<file path="src/rtl/rv32i_pkg.sv">
// rtl/rv32i_pkg.sv - shared datapath width, ALU opcodes and forwarding selects
// Contents: DPW datapath width, alu_op_t ALU operations, fwd_sel_t operand
// forwarding selects, fwd_mux helper that resolves a forwarding select.
package rv32i_pkg;

    localparam int DPW = 32;

    typedef enum logic [2:0] {
        ALU_ADD = 3'b000,
        ALU_SUB = 3'b001,
        ALU_AND = 3'b010,
        ALU_OR  = 3'b011,
        ALU_SLT = 3'b101
    } alu_op_t;

    typedef enum logic [1:0] {
        FWD_REG = 2'b00,
        FWD_W   = 2'b01,
        FWD_M   = 2'b10
    } fwd_sel_t;

    // Select 2'b11 is unused by hazard logic and falls back to the register value.
    function automatic logic [DPW-1:0] fwd_mux(
        input logic [1:0]     sel,
        input logic [DPW-1:0] reg_val,
        input logic [DPW-1:0] w_val,
        input logic [DPW-1:0] m_val
    );
        case (sel)
            FWD_W:   fwd_mux = w_val;
            FWD_M:   fwd_mux = m_val;
            default: fwd_mux = reg_val;
        endcase
    endfunction

endpackage

</file>
<file path="src/rtl/alu.sv">
// rtl/alu.sv - combinational execute-stage ALU
// Ports: a, b operands; alu_ctrl operation; result DPW-bit result; zero result==0.
module alu
    import rv32i_pkg::*;
(
    input  logic [DPW-1:0] a,
    input  logic [DPW-1:0] b,
    input  alu_op_t        alu_ctrl,
    output logic [DPW-1:0] result,
    output logic           zero
);

    always_comb begin
        result = '0;
        case (alu_ctrl)
            ALU_ADD: result = a + b;
            ALU_SUB: result = a - b;
            ALU_AND: result = a & b;
            ALU_OR:  result = a | b;
            ALU_SLT: result = {{(DPW-1){1'b0}}, ($signed(a) < $signed(b))};
            default: result = '0;
        endcase
    end

    assign zero = (result == '0);

endmodule

</file>
<file path="src/rtl/writeback_stage.sv">
// rtl/writeback_stage.sv - execute, memory and writeback pipeline stages
// Ports: clk, rst (sync, active-high); E-stage controls, operands, RdE and
// forwarding selects in; zeroE, aluresultM, RdM/RdW, regwriteM/regwriteW for
// hazard logic; we/addr_3/wd_3 drive the register-file write port.
module writeback_stage
    import rv32i_pkg::*;
#(
    parameter int ADW        = 5,
    parameter int DMEM_DEPTH = 64
) (
    input  logic           clk,
    input  logic           rst,
    input  logic           resultsrcE,
    input  logic           memwriteE,
    input  logic           alusrcE,
    input  logic           regwriteE,
    input  alu_op_t        alu_ctrlE,
    input  logic [DPW-1:0] srcA,
    input  logic [DPW-1:0] Rd2E,
    input  logic [DPW-1:0] immextE,
    input  logic [4:0]     RdE,
    input  logic [1:0]     forwardAE,
    input  logic [1:0]     forwardBE,
    output logic           zeroE,
    output logic [DPW-1:0] aluresultM,
    output logic [4:0]     RdM,
    output logic [4:0]     RdW,
    output logic           regwriteM,
    output logic           regwriteW,
    output logic           we,
    output logic [ADW-1:0] addr_3,
    output logic [DPW-1:0] wd_3
);

    localparam int IDXW = $clog2(DMEM_DEPTH);

    logic [DPW-1:0] src_a_fwd;
    logic [DPW-1:0] src_b_fwd;
    logic [DPW-1:0] src_b;
    logic [DPW-1:0] aluresultE;
    logic [DPW-1:0] resultW;

    logic [DPW-1:0] writedataM;
    logic           resultsrcM;
    logic           memwriteM;
    logic [DPW-1:0] readdataM;
    logic [IDXW-1:0] mem_idx;

    logic [DPW-1:0] aluresultW;
    logic [DPW-1:0] readdataW;
    logic           resultsrcW;

    logic [DPW-1:0] dmem [DMEM_DEPTH];

    assign src_a_fwd = fwd_mux(forwardAE, srcA, resultW, aluresultM);
    assign src_b_fwd = fwd_mux(forwardBE, Rd2E, resultW, aluresultM);
    assign src_b     = alusrcE ? immextE : src_b_fwd;

    alu u_alu (
        .a        (src_a_fwd),
        .b        (src_b),
        .alu_ctrl (alu_ctrlE),
        .result   (aluresultE),
        .zero     (zeroE)
    );

    always_ff @(posedge clk) begin
        if (rst) begin
            aluresultM <= '0;
            writedataM <= '0;
            RdM        <= '0;
            regwriteM  <= 1'b0;
            resultsrcM <= 1'b0;
            memwriteM  <= 1'b0;
            aluresultW <= '0;
            readdataW  <= '0;
            RdW        <= '0;
            regwriteW  <= 1'b0;
            resultsrcW <= 1'b0;
        end else begin
            aluresultM <= aluresultE;
            writedataM <= src_b_fwd;
            RdM        <= RdE;
            regwriteM  <= regwriteE;
            resultsrcM <= resultsrcE;
            memwriteM  <= memwriteE;
            aluresultW <= aluresultM;
            readdataW  <= readdataM;
            RdW        <= RdM;
            regwriteW  <= regwriteM;
            resultsrcW <= resultsrcM;
        end
    end

    // Word-addressed: byte offset dropped, address bits above the depth wrap.
    assign mem_idx   = aluresultM[IDXW+1:2];
    assign readdataM = dmem[mem_idx];

    // Contents survive reset; reset only blocks the store sitting in M.
    always_ff @(posedge clk) begin
        if (memwriteM && !rst) begin
            dmem[mem_idx] <= writedataM;
        end
    end

    assign resultW = resultsrcW ? readdataW : aluresultW;
    assign wd_3    = resultW;
    assign addr_3  = RdW[ADW-1:0];
    assign we      = regwriteW && (RdW != 5'd0);

endmodule

</file>
<file path="config.mk">
export PLATFORM = asap7
export DESIGN_NAME = writeback_stage
export DESIGN_NICKNAME = d
export VERILOG_FILES = /design/src/rtl/rv32i_pkg.sv /design/src/rtl/alu.sv /design/src/rtl/writeback_stage.sv
export SDC_FILE = /design/constraint.sdc
export NUM_CORES = 2
export LEC_CHECK = 0
export BUFFER_PORTS_ARGS = -buffer_cell BUFx3_ASAP7_75t_R
export CORE_UTILIZATION = 52
export CORNER = TC
export CTS_CLUSTER_SIZE = 8
export DETAILED_ROUTE_END_ITERATION = 12
export PLACE_DENSITY = 0.81
export SYNTH_ARGS = -nofsm -noshare
export SYNTH_HDL_FRONTEND = slang
export SYNTH_SLANG_ARGS = --single-unit
</file>
<file path="constraint.sdc">
# times in ps, capacitances in fF
create_clock -name clk -period 1529 [get_ports clk]
set_clock_uncertainty 20 [all_clocks]
set_input_delay 229.35 -clock clk [delete_from_list [all_inputs] [get_ports clk]]
set_output_delay 229.35 -clock clk [all_outputs]
set_load 2 [all_outputs]
</file>
Yosys cells after proc, flatten, opt, wreduce, memory -nomap -nowiden. Memories as Yosys holds them, arrays and structs flattened. A register that Yosys moved wholly into a read port is not among the register bits. Index checks and enable logic that the tools add are counted.

Register bits: 111. Output and inout bits: 83. Memory bits (writable): 2048. Memories: 1.

Mux-type cells: 7. Equality and inequality tests: 8. Reduce and logical (&&, ||, !) cells: 6. Bitwise logic cells: 2. Magnitude comparators: 1. $add $sub $neg: 2.

Memory list: dmem (depth 64, width 32, rd ports 1, clocked after memory_dff 1, wr ports 1, RTL line writeback_stage.sv:53) `logic [DPW-1:0] dmem [DMEM_DEPTH];`.

Operator list (number): $pmux 32 s5 (1); $pmux 32 s2 (2); $mux 32 (2); $add 32x32->32 (1); $and 32x32->32 (1); $logic_not 32->1 (1); $lt 32x32->1 (1); $or 32x32->32 (1); $sub 32x32->32 (1); $eq 3x2->1 const B (2); $reduce_bool 5->1 (1); $eq 2x1->1 const B (2); $eq 2x2->1 const B (2); $eq 3x1->1 const B (1); $eq 3x3->1 const B (1); $logic_not 3->1 (1); $logic_and 1x1->1 (2); $mux 1 (2); $logic_not 1->1 (1).

Logic depth before layout (Yosys ltp).
Word-level depth: 6. Mapped depth: 24.

By module. From an unflattened synthesis, not the netlist that was laid out.

Cells, all modules: 11502. Area total of the unflattened synthesis: 1575.500 um^2.

By module, submodules not included: writeback_stage (sequential area each 638.896 um^2, times used 1, cells each 10630, area each 1483.150 um^2); alu (sequential area each 0.000 um^2, times used 1, cells each 872, area each 92.350 um^2).

Worst setup path before layout. Ideal clock, no wire load.

Path type: input to output. From: input port forwardBE[1]. To: output port zeroE. Path buffers: 3. Arrival: 960.3 ps. Path slack: 319.4 ps. Stages on the path: 24. Data required time: 1279.6 ps. Path through: INVx1 -> AND2x2 -> BUFx2 -> BUFx2 -> AO221x1 -> OA21x2 -> BUFx2 -> XNOR2x2 -> AND4x1 -> AND3x1 -> AO211x2 -> AO21x1 -> OA211x2 -> OR3x1 -> AOI22x1 -> FAx1 -> OR4x1 -> OA211x2 -> AND5x1 -> AND5x1 -> AND4x1 -> AND5x1 -> AND5x1 -> AND3x2.

Word-level cells in the longest chain between the ends: 6.

Ends and longest elaborated chain: from (decl) (RTL line writeback_stage.sv:23) `input logic [1:0] forwardBE,`; $eq 2x2->1 or $eq 2x1->1 (tied branches) (RTL line rv32i_pkg.sv:29) `case (sel)`; $pmux 32 s2 (*) (RTL line rv32i_pkg.sv:29); $mux 32 (*) (RTL line writeback_stage.sv:57) `assign src_b = alusrcE ? immextE : src_b_fwd;`; $sub 32x32->32 (tied with other cells) (RTL line alu.sv:17) `ALU_SUB: result = a - b;`; $pmux 32 s5 (*) (RTL line alu.sv:15) `case (alu_ctrl)`; $logic_not 32->1 (*) (RTL line alu.sv:25) `assign zero = (result == '0);`; to (decl) (RTL line writeback_stage.sv:24) `output logic zeroE,`.

Mark *: on every way between the ends. The rest lies on a longest branch, timed or not.

Worst setup path after layout.
From: input port forwardAE[0]. To: output port zeroE.

Word-level cells in the longest chain between the ends: 5.

Ends and longest elaborated chain: from (decl) (RTL line writeback_stage.sv:22) `input logic [1:0] forwardAE,`; $eq 2x2->1 or $eq 2x1->1 (tied branches) (RTL line rv32i_pkg.sv:29); $pmux 32 s2 (*) (RTL line rv32i_pkg.sv:29); $sub 32x32->32 (tied with other cells) (RTL line alu.sv:17); $pmux 32 s5 (*) (RTL line alu.sv:15); $logic_not 32->1 (*) (RTL line alu.sv:25).

Marks and branches as above.

==> metrics.cfg <==
[clock_tree]
cts_tree = done
clk-insertion-delay-late_ps = 134
root_buffer = BUFx16f
hold_buffers = 0
post_cts_resized = 0
cts_inserted_buffers = 315
clockBufferDepth = 4
h-tree-depth = 5
cts_num_sinks = 2191
path_clk_slew_ps = 11
post-cts-setup-buffers = 0

[critical_path]
cp.arrival_ps = 1186
crit_type = in2out
cp_slowest_cell = INVx1
path_buf_inv = 4
endpoint_kind = primary output
cp_slowest_stage_delay_ps = 71
cp_top_family = simple AND/OR/NAND/NOR gates
cp.depth = 24
required_ps = 1280
r2r_cells = 10
cp_max_fo = 61
start_kind = primary input
path_cells = BUFx3 > INVx1 > BUFx3 > AO21x1 > AO21x1 > OA21x2 > XNOR2x2 > AND4x1 > AND3x1 > AO211x2 > AO21x1 > OA211x2 > OR3x1 > AOI22x1 > FAx1 > OR4x1 > OA211x2 > AND5x1 > AND5x1 > AND4x1 > AND5x1 > AND5x1 > AND3x2 > BUFx3
cp_common_cell = AND5x1

[yosys]
ys_async_sr_fraction_pct = 0
synth_fp_nets = 13060
synth.distinct_cells = 50
synthFlopType = DFFHQNx1
synth_area_leaders = DFFHQNx1, NAND2x1, AOI21x1, OA211x2, OA21x2
syn_area_mm2 = 0.001622
yosys_warnings = 1
syn_inst = 12940
synth_top_area_share_pct = 39.39
yosys.area.top_type = DFFHQNx1
synth_seq_area_share_pct = 39.39
avgSynthCellArea_um2 = 0.1253
synth-seq-cells = 2191

[place]
place_area_mm2 = 0.001584
dpl.cell_count = 12680
place_hpwl_mm = 23.84
port_buffers = 196
preCtsSetupSlack_ps = 116.6
gp_congestion = 0.6203

[global_routing]
grt_pass1_wl_mm = 58.67
grt_pass1_vias = 99960
grt.overflow.total = 0
grt_max_degree = 161
grt_util_all_layers_pct = 13.82

[run_status]
outcome = complete, but fails checks
violations = slew limit

[routing]
drt-wirelength-per-cell_um = 3.073
antenna_left = 0
wl_m4_mm = 6.525
drt-pass1-iter-count = 6
vias = 116600
drc = 0
drt_iter0_drc = 3002
wirelength_mm = 40.16
routed_via_density = 8.918
wl_m3_mm = 19.12
wl_m2_mm = 13.76

[finish]
fillers = 14320
layout-drive-gt1-share_pct = 31.90
area_growth_pct = 6.687
final_common_cell = DFFHQNx1
mostFrequentLayoutCells = DFFHQNx1, NAND2x1, AOI21x1
utilization_pct = 55.77
stdcell_area_mm2 = 0.001730
final_cells = 13070
antennaDiodeCount = 0
layout.nets = 12490

[timing]
final_max_slew_viol_count = 134
setup_slack_ps = 94.10
worst_slew_pin_slew_ps = 399.3
finalHoldViolCount = 0
setup_violations = 0
setup_tns_ps = 0
relSlewSlack_pct = -24.78
timing.fmax_ghz = 0.6969
fin_crit_sh_pct = 93.85
rsz0062_at_grt = no
fin_crit_ps = 1435
whs_ps = 29.24

[power]
ir_worst_vdd_mv = 1.848
power.density_mw_per_mm2 = 3624
p_leak_nw = 1711
total_power_mw = 6.270

[floorplan]
num_io_pins = 197
start_util_pct = 52.27
die-area_mm2 = 0.003346
rows = 206
die_h_um = 57.85
die_x_um = 57.85
core_region_area_mm2 = 0.003103

[min_path]
hold_path_depth = 1
hp-class = reg2reg

[run]
cap_violations = 0

## area by class of cell
cell class	count	area [um^2]	share of cell area, %
clock buffer	381	143.1	8.271
clock inverter	12	3.558	0.2056
inverter	1125	49.40	2.855
multi-input combinational	8351	840.0	48.55
sequential	2191	639.5	36.96
tap	620	18.08	1.045
timing repair buffer	390	36.68	2.120
## kinds of logic after synthesis
family	share of synthesized area (%)
flip-flops	39.39
XOR/XNOR	0.6158
AND/OR/NAND/NOR	24.57
AO/OA/AOI/OAI	25.92
adder cells (fa/ha/maj)	0.6850
buffers and inverters	8.814
## power by group
group          switching [mW]  total (mW)  internal, mW
clock                   0.782        2.89          2.10
sequential              0.187        2.25          2.06
combinational           0.550        1.14         0.585
total                    1.52        6.27          4.75
## cell usage after synthesis, types with 13 or more instances
cell type	n
BUFx2	1254
AND3x1	849
AO221x1	46
OAI21x1	35
NAND2x1	2009
AND2x2	711
NOR2x1	161
AO222x2	13
OA211x2	1083
OR2x2	66
OR4x1	52
AND4x1	40
AOI221x1	24
OR3x1	604
DFFHQNx1	2191
XNOR2x2	57
AO21x1	133
OA21x2	1055
INVx1	1121
AOI21x1	1175
AO33x2	32
MAJx2	80
## metal layers
| layer | part of all wire, % | up-vias | track usage (%) |
|---|---|---|---|
| M5 | 1.8 | 22 | 1.856 |
| M4 | 16 | 761 | 4.443 |
| M2 | 34 | 63860 | 33.30 |
| M3 | 48 | 9657 | 27.74 |
| M1 | - | 42260 | - |
| M7 | 0 | - | 0 |
| M6 | 0.092 | 0 | 0.05695 |
## sequential cells by signal, summed over array words and instances, names as in the netlist
register    flops
RdM             5
RdW             5
regwriteW       1
resultsrcM      1
writedataM     32
aluresultM     32
aluresultW     32
resultsrcW      1
regwriteM       1
dmem         2048
readdataW      32
memwriteM       1
## worst paths after layout
check / start / end / slack [ps]
max: forwardAE[0] / zeroE / 94
min: regwriteM$_SDFF_PP0_ / regwriteW$_SDFF_PP0_ / 29
max reg2reg: aluresultM[2]$_SDFF_PP0_ / readdataW[16]$_SDFF_PP0_ / 617
min reg2reg: regwriteM$_SDFF_PP0_ / regwriteW$_SDFF_PP0_ / 29
No activity file was read; power rests on OpenSTA's default activity.
